This design was run with modified .lib files in place of the original ASAP7 PDK's. Gate delays, capacitances and power were changed (see the excerpt below), so these are not the results of the original ASAP7. The PDK's .lef, .gds and wire RC files are unchanged.

**src/rtl/pathcount_collector.sv**
```systemverilog
// pathcount_collector
//   Result-collection and completion stage for the node network. Registers up to
//   NUM_TARGETS end-node tags while idle, accumulates the path counts of accepted
//   requests that hit those tags while counting, and declares the result final once
//   every nodeset reports completion and the switch has been quiet for QUIET_CYCLES
//   consecutive cycles.
// Ports
//   clk, rst           clock, asynchronous active-high reset
//   i_node_tag*        target registration: tag {set, local}, valid, end-node qualifier
//   i_start_counting   IDLE -> COUNT (ignored with no targets registered)
//   i_clear            drop targets and results, return to IDLE (highest priority)
//   i_set_done         per-nodeset completion flags
//   i_req_vld/paths/nodenum  accepted request stream, one channel per nodeset
//   o_reqs_complete    registered AND of i_set_done
//   o_num_targets      number of registered targets
//   o_num_paths        flat accumulators, target t at [t*DW +: DW]
//   o_overflow         sticky per-target saturation flag
//   o_num_paths_vld    results final (DONE state)
module pathcount_collector #(
    parameter int unsigned NUM_SETS     = 64,
    parameter int unsigned LOCAL_W      = 6,
    parameter int unsigned NUM_PATHS_DW = 16,
    parameter int unsigned NUM_TARGETS  = 2,
    parameter int unsigned QUIET_CYCLES = 4,
    localparam int unsigned SET_W       = $clog2(NUM_SETS),
    localparam int unsigned TAG_W       = SET_W + LOCAL_W,
    localparam int unsigned NT_W        = $clog2(NUM_TARGETS + 1)
) (
    input  logic                                clk,
    input  logic                                rst,
    input  logic [TAG_W-1:0]                    i_node_tag,
    input  logic                                i_node_tag_vld,
    input  logic                                i_endnode,
    input  logic                                i_start_counting,
    input  logic                                i_clear,
    input  logic [NUM_SETS-1:0]                 i_set_done,
    input  logic [NUM_SETS-1:0]                 i_req_vld,
    input  logic [NUM_SETS*NUM_PATHS_DW-1:0]    i_req_paths,
    input  logic [NUM_SETS*LOCAL_W-1:0]         i_req_nodenum,
    output logic                                o_reqs_complete,
    output logic [NT_W-1:0]                     o_num_targets,
    output logic [NUM_TARGETS*NUM_PATHS_DW-1:0] o_num_paths,
    output logic [NUM_TARGETS-1:0]              o_overflow,
    output logic                                o_num_paths_vld
);

    localparam int unsigned DW = NUM_PATHS_DW;
    localparam int unsigned QW = $clog2(QUIET_CYCLES + 1);

    typedef enum logic [1:0] {StIdle, StCount, StDone} state_e;

    state_e                  state_q, state_d;
    logic [QW-1:0]           quiet_cnt_q, quiet_cnt_d;
    logic [NT_W-1:0]         num_targets_q, num_targets_d;
    logic [TAG_W-1:0]        tags_q [NUM_TARGETS];
    logic [TAG_W-1:0]        tags_d [NUM_TARGETS];
    logic [DW-1:0]           acc_q  [NUM_TARGETS];
    logic [DW-1:0]           acc_d  [NUM_TARGETS];
    logic [NUM_TARGETS-1:0]  ovf_q, ovf_d;
    logic                    reqs_complete_q, reqs_complete_d;

    logic                    hit       [NUM_TARGETS];
    logic [DW-1:0]           hit_paths [NUM_TARGETS];
    logic [DW:0]             sum       [NUM_TARGETS];
    logic                    quiet;

    assign quiet = (&i_set_done) & ~(|i_req_vld);

    // Per-target hit detection. A tag names exactly one channel, so at most one
    // channel can match per target and the OR-style mux below is unambiguous.
    always_comb begin
        for (int t = 0; t < NUM_TARGETS; t++) begin
            hit[t]       = 1'b0;
            hit_paths[t] = '0;
            for (int c = 0; c < NUM_SETS; c++) begin
                if (i_req_vld[c] &&
                    tags_q[t] == {SET_W'(c), i_req_nodenum[c*LOCAL_W +: LOCAL_W]}) begin
                    hit[t]       = 1'b1;
                    hit_paths[t] = i_req_paths[c*DW +: DW];
                end
            end
            // Unregistered slots hold tag 0 and must never match.
            if (NT_W'(t) >= num_targets_q) begin
                hit[t] = 1'b0;
            end
            sum[t] = {1'b0, acc_q[t]} + {1'b0, hit_paths[t]};
        end
    end

    always_comb begin
        state_d         = state_q;
        quiet_cnt_d     = quiet_cnt_q;
        num_targets_d   = num_targets_q;
        tags_d          = tags_q;
        acc_d           = acc_q;
        ovf_d           = ovf_q;
        reqs_complete_d = &i_set_done;

        if (i_clear) begin
            state_d       = StIdle;
            quiet_cnt_d   = '0;
            num_targets_d = '0;
            ovf_d         = '0;
            for (int t = 0; t < NUM_TARGETS; t++) begin
                tags_d[t] = '0;
                acc_d[t]  = '0;
            end
        end else begin
            unique case (state_q)
                StIdle: begin
                    if (i_endnode && i_node_tag_vld &&
                        num_targets_q < NT_W'(NUM_TARGETS)) begin
                        for (int t = 0; t < NUM_TARGETS; t++) begin
                            if (NT_W'(t) == num_targets_q) begin
                                tags_d[t] = i_node_tag;
                            end
                        end
                        num_targets_d = num_targets_q + NT_W'(1);
                    end
                    if (i_start_counting && num_targets_q != '0) begin
                        state_d     = StCount;
                        quiet_cnt_d = '0;
                    end
                end
                StCount: begin
                    for (int t = 0; t < NUM_TARGETS; t++) begin
                        if (hit[t]) begin
                            if (sum[t][DW]) begin
                                acc_d[t] = '1;
                                ovf_d[t] = 1'b1;
                            end else begin
                                acc_d[t] = sum[t][DW-1:0];
                            end
                        end
                    end
                    if (quiet) begin
                        if (quiet_cnt_q == QW'(QUIET_CYCLES - 1)) begin
                            state_d = StDone;
                        end
                        quiet_cnt_d = quiet_cnt_q + QW'(1);
                    end else begin
                        quiet_cnt_d = '0;
                    end
                end
                StDone: begin
                end
                default: begin
                    state_d = StIdle;
                end
            endcase
        end
    end

    always_ff @(posedge clk or posedge rst) begin
        if (rst) begin
            state_q         <= StIdle;
            quiet_cnt_q     <= '0;
            num_targets_q   <= '0;
            ovf_q           <= '0;
            reqs_complete_q <= 1'b0;
            for (int t = 0; t < NUM_TARGETS; t++) begin
                tags_q[t] <= '0;
                acc_q[t]  <= '0;
            end
        end else begin
            state_q         <= state_d;
            quiet_cnt_q     <= quiet_cnt_d;
            num_targets_q   <= num_targets_d;
            ovf_q           <= ovf_d;
            reqs_complete_q <= reqs_complete_d;
            tags_q          <= tags_d;
            acc_q           <= acc_d;
        end
    end

    always_comb begin
        o_num_paths = '0;
        for (int t = 0; t < NUM_TARGETS; t++) begin
            o_num_paths[t*DW +: DW] = acc_q[t];
        end
    end

    assign o_reqs_complete = reqs_complete_q;
    assign o_num_targets   = num_targets_q;
    assign o_overflow      = ovf_q;
    assign o_num_paths_vld = (state_q == StDone);

endmodule
```
**config.mk**
```make
export PLATFORM = asap7
export DESIGN_NAME = pathcount_collector
export DESIGN_NICKNAME = d
export VERILOG_FILES = /design/src/rtl/pathcount_collector.sv
export SDC_FILE = /design/constraint.sdc
export NUM_CORES = 2
export LEC_CHECK = 0
export BC_NLDM_LIB_FILES = /design/modified/asap7sc7p5t_AO_RVT_FF_nldm_211120.lib /design/modified/asap7sc7p5t_INVBUF_RVT_FF_nldm_220122.lib /design/modified/asap7sc7p5t_OA_RVT_FF_nldm_211120.lib /design/modified/asap7sc7p5t_SIMPLE_RVT_FF_nldm_211120.lib /design/modified/asap7sc7p5t_SEQ_RVT_FF_nldm_220123.lib
export BUFFER_PORTS_ARGS = -buffer_cell BUFx2_ASAP7_75t_R
export CORE_AREA = 2.5 2.5 52.3 52.5
export CORNER = BC
export CTS_BUF_LIST = BUFx8_ASAP7_75t_R
export DETAILED_ROUTE_END_ITERATION = 10
export DIE_AREA = 0 0 54.8 55
export RECOVER_POWER = 25
export SLEW_MARGIN = 15
export SYNTH_ARGS = -nofsm -noshare
export SYNTH_HDL_FRONTEND = slang
export SYNTH_SLANG_ARGS = --single-unit
```
**constraint.sdc**
```tcl
# times in ps, capacitances in fF
create_clock -name clk -period 1920 [get_ports clk]
set_input_delay 384 -clock clk [delete_from_list [all_inputs] [get_ports clk]]
set_output_delay 384 -clock clk [all_outputs]
set_load 5 [all_outputs]
```
**asap7_excerpts/config.mk**
```make
# Some lines of asap7/config.mk
# The design's config.mk overrides what is set with ?=.
export DONT_USE_CELLS          = *x1p*_ASAP7* *xp*_ASAP7*
export DONT_USE_CELLS          += SDF* ICG*
export PLACE_DENSITY ?= 0.60
export MIN_ROUTING_LAYER       ?= M2
export MIN_CLK_ROUTING_LAYER   ?= M4
export MAX_ROUTING_LAYER       ?= M7
```
**asap7_excerpts/tech.lef**
```lef
# Some lines of asap7/lef/asap7_tech_1x_201209.lef
LAYER M2
  TYPE ROUTING ;
  DIRECTION HORIZONTAL ;
  WIDTH 0.018 ;
  PITCH 0.045 0.036 ;
END M2
LAYER M3
  TYPE ROUTING ;
  DIRECTION VERTICAL ;
  PITCH 0.036 ;
  WIDTH 0.018 ;
END M3
LAYER M4
  TYPE ROUTING ;
  DIRECTION HORIZONTAL ;
  PITCH 0.048 ;
  WIDTH 0.024 ;
END M4
LAYER M5
  TYPE ROUTING ;
  DIRECTION VERTICAL ;
  PITCH 0.048 ;
  WIDTH 0.024 ;
END M5
LAYER M6
  TYPE ROUTING ;
  DIRECTION HORIZONTAL ;
  PITCH 0.064 ;
  WIDTH 0.032 ;
END M6
LAYER M7
  TYPE ROUTING ;
  DIRECTION VERTICAL ;
  PITCH 0.064 ;
  WIDTH 0.032 ;
  TYPE ROUTING ;
  DIRECTION VERTICAL ;
END M7
# Some lines of asap7/lef/asap7sc7p5t_28_R_1x_220121a.lef
SITE asap7sc7p5t
  CLASS CORE ;
  SIZE 0.054 BY 0.270 ;
END asap7sc7p5t
```
**asap7_excerpts/setRC.tcl**
```tcl
# Some lines of asap7/setRC.tcl
# Resistance in kohm and capacitance in fF, per um of wire. Final timing uses extracted values instead.
set_layer_rc -layer M2 -resistance 4.62311E-02 -capacitance 1.84542E-01
set_layer_rc -layer M3 -resistance 3.63251E-02 -capacitance 1.53955E-01
set_layer_rc -layer M4 -resistance 2.03083E-02 -capacitance 1.89434E-01
set_layer_rc -layer M5 -resistance 1.93005E-02 -capacitance 1.71593E-01
set_layer_rc -layer M6 -resistance 1.18619E-02 -capacitance 1.76146E-01
set_layer_rc -layer M7 -resistance 1.25311E-02 -capacitance 1.47030E-01
set_wire_rc -signal -resistance 3.23151E-02 -capacitance 1.73323E-01
set_wire_rc -clock -resistance 5.13971E-02 -capacitance 1.44549E-01
```
**asap7_excerpts/modified/cells.lib**
```liberty
/* modified .lib: these are not the original PDK's values */
/* Excerpt of the modified library that the flow read. Cells: for some kinds of gate, the type with
   the most instances after synthesis. Some cells of the worst setup path after layout are included.
   Delay tables are given for some arcs of that path, cut to the rows and columns near its slews and
   loads. Of an arc's conditions, only those that set its delay on the path are kept. The other
   tables are samples, cut to their first index points. All files have the units and conditions of
   the first. Everything else is left out. */
/* /design/modified/asap7sc7p5t_AO_RVT_FF_nldm_211120.lib (modified) */
library (asap7sc7p5t_AO_RVT_FF_nldm_211120) {
  delay_model : table_lookup;
  capacitive_load_unit (1,ff);
  leakage_power_unit : "1pW";
  time_unit : "1ps";
  voltage_unit : "1V";
  nom_voltage : 0.77;
  lu_table_template (delay_template_7x7_x1) {
    variable_1 : input_net_transition;
    variable_2 : total_output_net_capacitance;
  }
  power_lut_template (power_template_7x7_x1) {
    variable_1 : input_transition_time;
    variable_2 : total_output_net_capacitance;
  }
  cell (AO21x1_ASAP7_75t_R) {
    area : 0.08748;
    leakage_power () {
      value : 52.4897;
    }
    pin (Y) {
      direction : output;
      function : "(A1 * A2) + (B)";
      timing () {
        related_pin : "A2";
        timing_sense : positive_unate;
        timing_type : combinational;
        cell_rise (delay_template_7x7_x1) {
          index_1 ("10, 20");
          index_2 ("0.72, 1.44");
          values ( \
            "14.0485, 16.3611", \
            "16.2622, 18.6314" \
          );
        }
      }
      internal_power () {
        related_pin : "B";
        when : "(!A1 * !A2)";
        rise_power (power_template_7x7_x1) {
          index_1 ("5, 10, 20");
          index_2 ("0.72, 1.44, 2.88");
          values ( \
            "0.110861, 0.116076, 0.120599", \
            "0.105538, 0.10983, 0.114511", \
            "0.102421, 0.106311, 0.111255" \
          );
        }
      }
    }
    pin (A1) {
      direction : input;
      capacitance : 0.74401;
      rise_capacitance : 0.74401;
      fall_capacitance : 0.733916;
    }
    pin (A2) {
      direction : input;
      capacitance : 0.761008;
      rise_capacitance : 0.761008;
      fall_capacitance : 0.760801;
    }
    pin (B) {
      direction : input;
      capacitance : 0.761356;
      rise_capacitance : 0.752182;
      fall_capacitance : 0.761356;
    }
  }
}
/* /design/modified/asap7sc7p5t_INVBUF_RVT_FF_nldm_220122.lib (modified) */
library (asap7sc7p5t_INVBUF_RVT_FF_nldm_211120) {
  lu_table_template (delay_template_7x7_x1) {
    variable_1 : input_net_transition;
    variable_2 : total_output_net_capacitance;
  }
  cell (BUFx2_ASAP7_75t_R) {
    area : 0.0729;
    leakage_power () {
      value : 77.411;
    }
    pin (Y) {
      direction : output;
      function : "A";
      timing () {
        related_pin : "A";
        timing_sense : positive_unate;
        timing_type : combinational;
        cell_rise (delay_template_7x7_x1) {
          index_1 ("5, 10, 20");
          index_2 ("1.44, 2.88, 5.76");
          values ( \
            "20.6611, 24.3847, 30.9875", \
            "23.1438, 26.8579, 33.4647", \
            "27.5434, 31.2343, 37.8244" \
          );
        }
      }
    }
    pin (A) {
      direction : input;
      capacitance : 0.628976;
      rise_capacitance : 0.628976;
      fall_capacitance : 0.62861;
    }
  }
  cell (INVx1_ASAP7_75t_R) {
    area : 0.04374;
    leakage_power () {
      value : 16.9604;
    }
    pin (Y) {
      direction : output;
      function : "!A";
      timing () {
        related_pin : "A";
        timing_sense : negative_unate;
        timing_type : combinational;
        cell_rise (delay_template_7x7_x1) {
          index_1 ("5, 10");
          index_2 ("0.72, 1.44, 2.88");
          values ( \
            "5.19954, 7.1766, 11.048", \
            "6.6792, 8.86013, 12.7141" \
          );
        }
      }
    }
    pin (A) {
      direction : input;
      capacitance : 0.676879;
      rise_capacitance : 0.676841;
      fall_capacitance : 0.676879;
    }
  }
}
/* /design/modified/asap7sc7p5t_OA_RVT_FF_nldm_211120.lib (modified) */
library (asap7sc7p5t_OA_RVT_FF_nldm_211120) {
  lu_table_template (delay_template_7x7_x1) {
    variable_1 : input_net_transition;
    variable_2 : total_output_net_capacitance;
  }
  power_lut_template (power_template_7x7_x1) {
    variable_1 : input_transition_time;
    variable_2 : total_output_net_capacitance;
  }
  cell (OA211x2_ASAP7_75t_R) {
    area : 0.11664;
    pin (Y) {
      direction : output;
      function : "(A1 * B * C) + (A2 * B * C)";
      timing () {
        related_pin : "B";
        timing_sense : positive_unate;
        timing_type : combinational;
        when : "(A1 * A2 * C)";
        cell_fall (delay_template_7x7_x1) {
          index_1 ("5, 10, 20, 40");
          index_2 ("1.44, 2.88");
          values ( \
            "39.6349, 44.0972", \
            "42.0895, 46.5467", \
            "46.9374, 51.4009", \
            "57.7256, 62.139" \
          );
        }
      }
    }
    pin (A1) {
      direction : input;
      capacitance : 0.735986;
      rise_capacitance : 0.729829;
      fall_capacitance : 0.735986;
    }
    pin (A2) {
      direction : input;
      capacitance : 0.77577;
      rise_capacitance : 0.775291;
      fall_capacitance : 0.77577;
    }
    pin (B) {
      direction : input;
      capacitance : 0.594343;
      rise_capacitance : 0.594343;
      fall_capacitance : 0.585196;
    }
    pin (C) {
      direction : input;
      capacitance : 0.608275;
      rise_capacitance : 0.608275;
      fall_capacitance : 0.597233;
    }
  }
  cell (OA21x2_ASAP7_75t_R) {
    area : 0.10206;
    leakage_power () {
      value : 117.209;
    }
    pin (Y) {
      direction : output;
      function : "(A1 * B) + (A2 * B)";
      internal_power () {
        related_pin : "B";
        when : "(!A1 * A2)";
        rise_power (power_template_7x7_x1) {
          index_1 ("5, 10");
          index_2 ("1.44, 2.88");
          values ( \
            "0.260898, 0.272972", \
            "0.253809, 0.265081" \
          );
        }
      }
    }
    pin (A1) {
      direction : input;
      capacitance : 0.840966;
      rise_capacitance : 0.829763;
      fall_capacitance : 0.840966;
    }
    pin (A2) {
      direction : input;
      capacitance : 0.881946;
      rise_capacitance : 0.881946;
      fall_capacitance : 0.881853;
    }
    pin (B) {
      direction : input;
      capacitance : 0.865397;
      rise_capacitance : 0.865397;
      fall_capacitance : 0.855783;
    }
  }
}
/* /design/modified/asap7sc7p5t_SIMPLE_RVT_FF_nldm_211120.lib (modified) */
library (asap7sc7p5t_SIMPLE_RVT_FF_nldm_250407) {
  lu_table_template (delay_template_7x7) {
    variable_1 : input_net_transition;
    variable_2 : total_output_net_capacitance;
  }
  power_lut_template (power_template_7x7) {
    variable_1 : input_transition_time;
    variable_2 : total_output_net_capacitance;
  }
  cell (AND5x1_ASAP7_75t_R) {
    area : 0.11664;
    cell_leakage_power : 36.4137;
    leakage_power () {
      value : 36.4137;
    }
    pin (Y) {
      direction : output;
      function : "(A * B * C * D * E)";
      timing () {
        related_pin : "D";
        timing_sense : positive_unate;
        timing_type : combinational;
        cell_rise (delay_template_7x7) {
          index_1 ("10, 20, 40");
          index_2 ("5.76, 11.52");
          values ( \
            "40.1881, 54.8465", \
            "41.4062, 56.0459", \
            "43.3559, 58.0454" \
          );
        }
      }
    }
    pin (A) {
      direction : input;
      capacitance : 0.769462;
      rise_capacitance : 0.766923;
      fall_capacitance : 0.769462;
    }
    pin (B) {
      direction : input;
      capacitance : 0.708613;
      rise_capacitance : 0.708613;
      fall_capacitance : 0.694835;
    }
    pin (C) {
      direction : input;
      capacitance : 0.706691;
      rise_capacitance : 0.706691;
      fall_capacitance : 0.691685;
    }
    pin (D) {
      direction : input;
      capacitance : 0.706253;
      rise_capacitance : 0.706253;
      fall_capacitance : 0.690424;
    }
    pin (E) {
      direction : input;
      capacitance : 0.762151;
      rise_capacitance : 0.762151;
      fall_capacitance : 0.74514;
    }
  }
  cell (MAJx2_ASAP7_75t_R) {
    area : 0.13122;
    cell_leakage_power : 99.2873;
    leakage_power () {
      value : 99.2873;
    }
    pin (Y) {
      direction : output;
      function : "(A * B) + (A * C) + (B * C)";
      timing () {
        related_pin : "C";
        timing_sense : positive_unate;
        timing_type : combinational;
        when : "(!A * B)";
        cell_fall (delay_template_7x7) {
          index_1 ("5, 10, 20");
          index_2 ("1.44, 2.88");
          values ( \
            "18.31, 20.7024", \
            "19.5827, 21.973", \
            "21.8786, 24.2637" \
          );
        }
      }
    }
    pin (A) {
      direction : input;
      capacitance : 0.785506;
      rise_capacitance : 0.785506;
      fall_capacitance : 0.785142;
    }
    pin (B) {
      direction : input;
      capacitance : 1.48833;
      rise_capacitance : 1.47518;
      fall_capacitance : 1.48833;
    }
    pin (C) {
      direction : input;
      capacitance : 1.2817;
      rise_capacitance : 1.27867;
      fall_capacitance : 1.2817;
    }
  }
  cell (NAND2x1_ASAP7_75t_R) {
    area : 0.08748;
    cell_leakage_power : 59.8787;
    leakage_power () {
      value : 59.8787;
    }
    pin (Y) {
      direction : output;
      function : "(!A) + (!B)";
      timing () {
        related_pin : "A";
        timing_sense : negative_unate;
        timing_type : combinational;
        cell_rise (delay_template_7x7) {
          index_1 ("5, 10");
          index_2 ("0.72, 1.44, 2.88");
          values ( \
            "9.84877, 12.3916, 17.3346", \
            "11.9304, 14.4884, 19.465" \
          );
        }
      }
    }
    pin (A) {
      direction : input;
      capacitance : 1.39188;
      rise_capacitance : 1.39188;
      fall_capacitance : 1.34845;
    }
    pin (B) {
      direction : input;
      capacitance : 1.39391;
      rise_capacitance : 1.39183;
      fall_capacitance : 1.39391;
    }
  }
  cell (NOR2x1_ASAP7_75t_R) {
    area : 0.08748;
    cell_leakage_power : 50.9189;
    leakage_power () {
      value : 50.9189;
    }
    pin (Y) {
      direction : output;
      function : "(!A * !B)";
      timing () {
        related_pin : "B";
        timing_sense : negative_unate;
        timing_type : combinational;
        cell_fall (delay_template_7x7) {
          index_1 ("160, 320");
          index_2 ("5.76, 11.52, 23.04, 46.08");
          values ( \
            "52.7886, 77.7415, 115.695, 176.002", \
            "69.1766, 101.979, 152.321, 228.528" \
          );
        }
      }
    }
    pin (A) {
      direction : input;
      capacitance : 1.10033;
      rise_capacitance : 1.06328;
      fall_capacitance : 1.10033;
    }
    pin (B) {
      direction : input;
      capacitance : 1.11523;
      rise_capacitance : 1.11523;
      fall_capacitance : 1.11325;
    }
  }
  cell (OR3x1_ASAP7_75t_R) {
    area : 0.08748;
    pin (Y) {
      direction : output;
      function : "(A) + (B) + (C)";
      timing () {
        related_pin : "A";
        timing_sense : positive_unate;
        timing_type : combinational;
        cell_fall (delay_template_7x7) {
          index_1 ("10, 20");
          index_2 ("0.72, 1.44, 2.88");
          values ( \
            "25.3844, 28.7567, 34.3794", \
            "29.1443, 32.5138, 38.1368" \
          );
        }
      }
    }
    pin (A) {
      direction : input;
      capacitance : 0.862877;
      rise_capacitance : 0.862877;
      fall_capacitance : 0.861256;
    }
    pin (B) {
      direction : input;
      capacitance : 0.809407;
      rise_capacitance : 0.793927;
      fall_capacitance : 0.809407;
    }
    pin (C) {
      direction : input;
      capacitance : 0.853074;
      rise_capacitance : 0.835775;
      fall_capacitance : 0.853074;
    }
  }
  cell (OR4x1_ASAP7_75t_R) {
    area : 0.10206;
    cell_leakage_power : 59.4124;
    leakage_power () {
      value : 59.4124;
    }
    pin (Y) {
      direction : output;
      function : "(A) + (B) + (C) + (D)";
    }
    pin (A) {
      direction : input;
      capacitance : 0.867148;
      rise_capacitance : 0.867148;
      fall_capacitance : 0.865102;
    }
    pin (B) {
      direction : input;
      capacitance : 0.810011;
      rise_capacitance : 0.79483;
      fall_capacitance : 0.810011;
    }
    pin (C) {
      direction : input;
      capacitance : 0.808281;
      rise_capacitance : 0.791559;
      fall_capacitance : 0.808281;
    }
    pin (D) {
      direction : input;
      capacitance : 0.832185;
      rise_capacitance : 0.814004;
      fall_capacitance : 0.832185;
    }
  }
  cell (TIEHIx1_ASAP7_75t_R) {
    area : 0.04374;
    cell_leakage_power : 0.735119;
    leakage_power () {
      value : 0.735119;
    }
    pin (H) {
      direction : output;
      function : "1";
    }
  }
  cell (XOR2x2_ASAP7_75t_R) {
    area : 0.16038;
    cell_leakage_power : 156.143;
    leakage_power () {
      value : 156.143;
    }
    pin (Y) {
      direction : output;
      function : "(A * !B) + (!A * B)";
      timing () {
        related_pin : "B";
        timing_sense : non_unate;
        timing_type : combinational;
        cell_rise (delay_template_7x7) {
          index_1 ("5, 10, 20, 40, 80");
          index_2 ("1.44, 2.88");
          values ( \
            "29.2202, 32.4406", \
            "31.2323, 34.4619", \
            "34.8733, 38.1001", \
            "40.3208, 43.5331", \
            "48.2616, 51.4783" \
          );
        }
      }
      internal_power () {
        related_pin : "B";
        rise_power (power_template_7x7) {
          index_1 ("5, 10");
          index_2 ("1.44, 2.88");
          values ( \
            "1.654, 1.67128", \
            "1.63834, 1.65911" \
          );
        }
      }
    }
    pin (A) {
      direction : input;
      capacitance : 0.965951;
      rise_capacitance : 0.891157;
      fall_capacitance : 0.965951;
    }
    pin (B) {
      direction : input;
      capacitance : 1.04929;
      rise_capacitance : 1.04929;
      fall_capacitance : 1.04294;
    }
  }
}
/* /design/modified/asap7sc7p5t_SEQ_RVT_FF_nldm_220123.lib (modified) */
library (asap7sc7p5t_SEQ_RVT_FF_nldm_220123) {
  lu_table_template (delay_template_7x7) {
    variable_1 : input_net_transition;
    variable_2 : total_output_net_capacitance;
  }
  cell (DFFASRHQNx1_ASAP7_75t_R) {
    area : 0.37908;
    leakage_power () {
      value : 165.884;
    }
    pin (QN) {
      direction : output;
      function : "IQN";
      timing () {
        related_pin : "CLK";
        timing_sense : non_unate;
        timing_type : rising_edge;
        cell_rise (delay_template_7x7) {
          index_1 ("5, 10, 20");
          index_2 ("0.72, 1.44, 2.88");
          values ( \
            "34.3578, 37.6425, 43.064", \
            "35.7669, 39.0609, 44.4851", \
            "38.2851, 41.5796, 47.0032" \
          );
        }
      }
    }
    pin (CLK) {
      direction : input;
      capacitance : 0.618877;
      rise_capacitance : 0.618877;
      fall_capacitance : 0.618638;
    }
    pin (D) {
      direction : input;
      capacitance : 0.766818;
      rise_capacitance : 0.766818;
      fall_capacitance : 0.763229;
    }
    pin (RESETN) {
      direction : input;
      capacitance : 0.987578;
      rise_capacitance : 0.987578;
      fall_capacitance : 0.984373;
    }
    pin (SETN) {
      direction : input;
      capacitance : 1.43229;
      rise_capacitance : 1.4294;
      fall_capacitance : 1.43229;
    }
    ff (IQN,IQNN) {
      clear : "!SETN";
      clocked_on : "CLK";
      next_state : "!D";
      preset : "!RESETN";
    }
  }
}
```
# results with the modified .lib
== The excerpt's cells in the synthesized netlist ==
Cells by type
  XOR2x2: count 741, area of all instances 118.842 µm²
  OA21x2: count 378, area of all instances 38.579 µm²
  AO21x1: count 375, area of all instances 32.805 µm²
  AND5x1: count 256, area of all instances 29.860 µm²
  INVx1: count 248, area of all instances 10.848 µm²
  BUFx2: count 217, area of all instances 15.819 µm²
  NAND2x1: count 195, area of all instances 17.059 µm²
  OA211x2: count 182, area of all instances 21.228 µm²
  OR4x1: count 135, area of all instances 13.778 µm²
  OR3x1: count 94, area of all instances 8.223 µm²
  NOR2x1: count 83, area of all instances 7.261 µm²
  DFFASRHQNx1: count 66, area of all instances 25.019 µm²
  MAJx2: count 28, area of all instances 3.674 µm²
  TIEHIx1: count 1, area of all instances 0.044 µm²
  other types (39): count 1869, area of all instances 229.620 µm²
  all cells: count 4868, area of all instances 572.659 µm²

== Slew, load and delay along the final worst setup path ==
Loads are pin plus wire capacitance. Wire resistance can move a delay away from a plain table lookup.
Launch
  path type: input-to-reg
  arrival at the input port: 384.0 ps
Arcs
  BUFx2: timing arc A to Y, transitions rise to rise, wire delay to the input 0.1 ps, slew at the input 0.3 ps, fanout 2, load 3.28 fF, cell delay 22.6 ps
  XOR2x2: timing arc B to Y, transitions rise to rise, wire delay to the input 0.9 ps, slew at the input 21.4 ps, fanout 2, load 1.74 fF, cell delay 35.9 ps
  AND5x1: timing arc D to Y, transitions rise to rise, wire delay to the input 0.1 ps, slew at the input 14.0 ps, fanout 1, load 0.88 fF, cell delay 28.3 ps
  AND5x1: timing arc C to Y, transitions rise to rise, wire delay to the input 0.1 ps, slew at the input 13.4 ps, fanout 18, load 24.31 fF, cell delay 68.4 ps
  NOR2x1: timing arc B to Y, transitions rise to fall, wire delay to the input 26.6 ps, slew at the input 172.7 ps, fanout 15, load 14.27 fF, cell delay 88.2 ps
  OA21x2: timing arc B to Y, transitions fall to fall, wire delay to the input 0.5 ps, slew at the input 119.0 ps, fanout 1, load 0.68 fF, cell delay 48.1 ps
  OA211x2: timing arc B to Y, transitions fall to fall, wire delay to the input 0.1 ps, slew at the input 16.0 ps, fanout 1, load 1.97 fF, cell delay 46.6 ps
  OA21x2: timing arc A2 to Y, transitions fall to fall, wire delay to the input 0.3 ps, slew at the input 20.3 ps, fanout 1, load 2.99 fF, cell delay 36.9 ps
  OR3x1: timing arc A to Y, transitions fall to fall, wire delay to the input 0.7 ps, slew at the input 19.1 ps, fanout 1, load 0.84 fF, cell delay 29.3 ps
  AO21x1: timing arc A2 to Y, transitions fall to fall, wire delay to the input 0.1 ps, slew at the input 12.0 ps, fanout 1, load 0.94 fF, cell delay 16.4 ps
  AO21x1: timing arc A2 to Y, transitions fall to fall, wire delay to the input 0.1 ps, slew at the input 10.1 ps, fanout 1, load 0.93 fF, cell delay 15.9 ps
  OA21x2: timing arc B to Y, transitions fall to fall, wire delay to the input 0.1 ps, slew at the input 10.7 ps, fanout 1, load 4.32 fF, cell delay 27.7 ps
  [15 not listed]
  MAJx2: timing arc C to Y, transitions fall to fall, wire delay to the input 0.2 ps, slew at the input 19.0 ps, fanout 1, load 1.36 fF, cell delay 21.5 ps
  MAJx2: timing arc C to Y, transitions fall to fall, wire delay to the input 0.1 ps, slew at the input 8.6 ps, fanout 2, load 2.64 fF, cell delay 21.1 ps
  MAJx2: timing arc C to Y, transitions fall to fall, wire delay to the input 0.2 ps, slew at the input 11.9 ps, fanout 1, load 1.49 fF, cell delay 20.0 ps
  MAJx2: timing arc C to Y, transitions fall to fall, wire delay to the input 0.2 ps, slew at the input 8.9 ps, fanout 2, load 1.95 fF, cell delay 20.1 ps
  AO221x1: timing arc C to Y, transitions fall to fall, wire delay to the input 0.1 ps, slew at the input 10.1 ps, fanout 1, load 0.96 fF, cell delay 23.4 ps
  AND4x1: timing arc B to Y, transitions fall to fall, wire delay to the input 0.1 ps, slew at the input 10.4 ps, fanout 2, load 1.82 fF, cell delay 14.3 ps
  AO221x1: timing arc C to Y, transitions fall to fall, wire delay to the input 0.1 ps, slew at the input 10.9 ps, fanout 1, load 0.75 fF, cell delay 22.9 ps
  OA211x2: timing arc B to Y, transitions fall to fall, wire delay to the input 0.1 ps, slew at the input 9.9 ps, fanout 1, load 1.21 fF, cell delay 41.3 ps
  XOR2x2: timing arc B to Y, transitions fall to rise, wire delay to the input 0.1 ps, slew at the input 16.2 ps, fanout 1, load 0.97 fF, cell delay 32.4 ps
  AND2x2: timing arc B to Y, transitions rise to rise, wire delay to the input 0.1 ps, slew at the input 9.5 ps, fanout 1, load 1.68 fF, cell delay 14.9 ps
  XNOR2x1: timing arc B to Y, transitions rise to rise, wire delay to the input 0.1 ps, slew at the input 11.1 ps, fanout 1, load 0.95 fF, cell delay 19.5 ps
  AO21x1: timing arc A2 to Y, transitions rise to rise, wire delay to the input 0.1 ps, slew at the input 18.7 ps, fanout 1, load 0.85 fF, cell delay 16.4 ps
End of the path
  data arrival time: 1663.1 ps
  data required time: 1986.5 ps
  setup slack: 323.4 ps

# results with the modified .lib
==> metrics.md <==
| Metric | Value |
|---|---|
| Status | `complete, no violations` |
| Clock buffer depth | `2` |
| Synth Flop Type | `DFFASRHQNx1` |
| CP Data Arrival Time | `1663 ps` |
| CTS Buf Count | `9` |
| Final setup fails | `0` |
| Synth Warn # | `1` |
| Power Total | `0.466 mW` |
| Vias in the first global route | `60400` |
| First-pass GRT wire length | `60.0 mm` |
| Share of cells above drive strength 1 | `0.578` |
| Reg-to-reg critical path endpoint | `o_num_paths[31]` |
| Antenna Nets Post-Route | `0` |
| Worst-Skew Late Latency | `81 ps` |
| Hold Path Stages | `1` |
| Hold EP | `o_num_targets[1]` |
| # Post-CTS Setup Buffers | `0` |
| Final TNS setup | `0 ps` |
| Hold Crit Class | `reg2reg` |
| Final WS setup | `323 ps` |
| Mapped Cells | `4868` |
| Fin. Hold Viols | `0` |
| Max Slew Vio Count | `0` |
| Port bufs | `1591` |
| Drt total wl | `49.3 mm` |
| FF-to-FF Start | `tags_q[6]` |
| R2r setup slk | `396 ps` |
| F_max | `0.626 GHz` |
| Clk root buf | `BUFx8` |
| Row count | `184` |
| WL/cell | `7.32 um` |
| Fraction of registers with async set/reset | `1.00` |
| Reg clk slew, reported paths | `22 ps` |
| Post-route DRC | `0` |
| Via density | `11.1` |
| Hold path start | `o_num_targets[1]` |
| Sequential area share after synthesis | `0.0437` |
| Crit share post-route | `0.832` |
| Max FO, Critical Path | `18` |
| Die Wd | `54.8 um` |
| Synthesized area | `573 um^2` |
| Die area | `3010 um^2` |
| I/O pin count | `1592` |
| Worst slew margin | `0.00950` |
| Max Cap Viol | `0` |
| Initial core utilization | `0.232` |
| N_diodes | `0` |
| Syn Area/Cell | `0.118 um^2` |
| First DRT Iteration DRCs | `2599` |
| Vias | `75200` |
| Max stage delay on crit path | `88 ps` |
| Setup crit end kind | `flip-flop` |
| Post-CTS Resized | `0` |
| HPWL after detailed placement | `42.5 mm` |
| Period minus WS final | `1597 ps` |
| Lkg Pwr | `461 nW` |
| All-Layer GR Usage | `0.184` |
| Maximum vdd drop | `0.458 mV` |
| Clock Sinks | `66` |
| Number of nets in the layout | `7834` |
| Area growth from synthesis to layout | `19.9%` |
| CTS tree | `done` |
| Required time of the critical path | `1987 ps` |
| Power per cell area | `679 nW/um^2` |
| Grt ovf | `0` |
| CORE AREA | `2470 um^2` |
| Setup CP Type | `in2reg` |
| Synth Register Bits | `66` |
| R2R cell count | `40` |
| Post-CTS Hold Buffers | `0` |
| Clock Skew | `6.28 ps` |
| RSZ-0062 raised after global routing | `false` |
| Drt pass-1 iters | `6` |
| Placed Cells | `6726` |
| Cell Count, Final, Fillers Out | `6743` |
| Worst Max-Slew Pin Slew | `317 ps` |
| Pre-CTS setup slack | `266 ps` |
| Htree depth | `3` |
| Largest net degree at the start of global routing | `45` |
| CP Launch Type | `primary input` |
| Gpl congestion | `0.749` |
| Crit path max-delay cell type | `NOR2x1` |
| Netlist cell types | `53` |
| Die Span Y | `55 um` |
-- cells by family after synthesis --
logic type	share of synthesized area
adders and majority gates	0.00749
and+or+nand+nor	0.272
DFF	0.0437
xor gates and xnor gates	0.230
AOI/OAI and AO/OA	0.379
buffers and inverters	0.0666
other	0.0000764
-- sequential cells by signal (all words and copies together), names as in the netlist --
| register | cells |
|---|---|
| state_q | 2 |
| tags_q | 24 |
| o_num_targets | 2 |
| o_num_paths | 32 |
| o_reqs_complete | 1 |
| o_overflow | 2 |
| quiet_cnt_q | 3 |
-- power by group --
| part | switching (mW) | internal, mW |
|---|---|---|
| logic | 0.185 | 0.197 |
| clock network | 0.0284 | 0.0193 |
| registers | 0.0106 | 0.0250 |
-- cell usage after synthesis, types with 83 or more instances --
cell       n  share of area
AND2x2   221          0.034
AND3x1   140          0.021
AND4x1   234          0.042
AND5x1   256          0.052
AO21x1   375          0.057
AO221x1  348          0.089
AO22x1   148          0.034
BUFx2    217          0.028
INVx1    248          0.019
NAND2x1  195          0.030
NOR2x1    83          0.013
OA211x2  182          0.037
OA21x2   378          0.067
OR2x2    114          0.017
OR3x1     94          0.014
OR4x1    135          0.024
XOR2x2   741           0.21
-- worst max-delay path, delay by kind of cell --
kind	cells	cell delay, ps
AOI/OAI and AO/OA	20	637
buffers and inverters	1	23
xor gates and xnor gates	3	88
adders and majority gates	6	165
and+or+nand+nor	9	331
-- metrics by stage --
stage | hold slack (ps) | utilization | instance area, um^2
finish | 47.3 | 0.278 | 686
global route | 49.5 | 0.278 | 686
CTS | 47.6 | 0.278 | 686
detailed placement | 47.5 | 0.277 | 684
global placement | 47.6 | 0.277 | 684
floorplan | 43.0 | - | 576
-- how the worst max path moves through the flow --
stage	slack (ps)	to	cells after the start	from
floorplan	389	o_num_paths[31]	42	i_req_nodenum[77]
CTS	358	o_num_paths[31]	41	i_req_nodenum[79]
finish	323	o_num_paths[31]	39	i_req_nodenum[126]
global route	327	o_num_paths[31]	39	i_req_nodenum[126]
global placement	271	o_num_paths[31]	41	i_req_nodenum[79]
detailed placement	266	o_num_paths[31]	41	i_req_nodenum[79]
-- routing by layer --
layer,GRT usage,vias up,wire (um)
M1,-,22100,-
M2,0.325,39100,13700
M3,0.328,11100,19900
M4,0.148,2612,10100
M5,0.111,197,5370
M6,0.00181,18,222
M7,0.000967,-,33
-- placed cells by master (no fill, tap or decap), types with 28 or more instances in the layout --
cell type,instances
BUFx2,1592
XOR2x2,741
OA21x2,378
AO21x1,375
AO221x1,348
AND5x1,256
INVx1,248
AND4x1,234
AND2x2,221
NAND2x1,195
OA211x2,182
AO22x1,148
AND3x1,140
OR4x1,135
OR2x2,114
OR3x1,94
NOR2x1,83
OA22x2,81
AO222x2,78
XNOR2x2,76
DFFASRHQNx1,66
TIEHIx1,66
OR5x1,59
BUFx3,59
AOI21x1,48
AO32x1,46
MAJx2,28
-- final cells by class --
class	instances	area, um^2
Fill cell	11700	1780
Multi-Input combinational cell	4227	509
Timing Repair Buffer	1658	122
Sequential cell	66	25.0
Tap cell	461	13.4
Inverter	249	10.9
Tie cell	66	2.89
Clock buffer	9	1.57
Clock inverter	7	0.642
(Power assumes the default switching activity.)
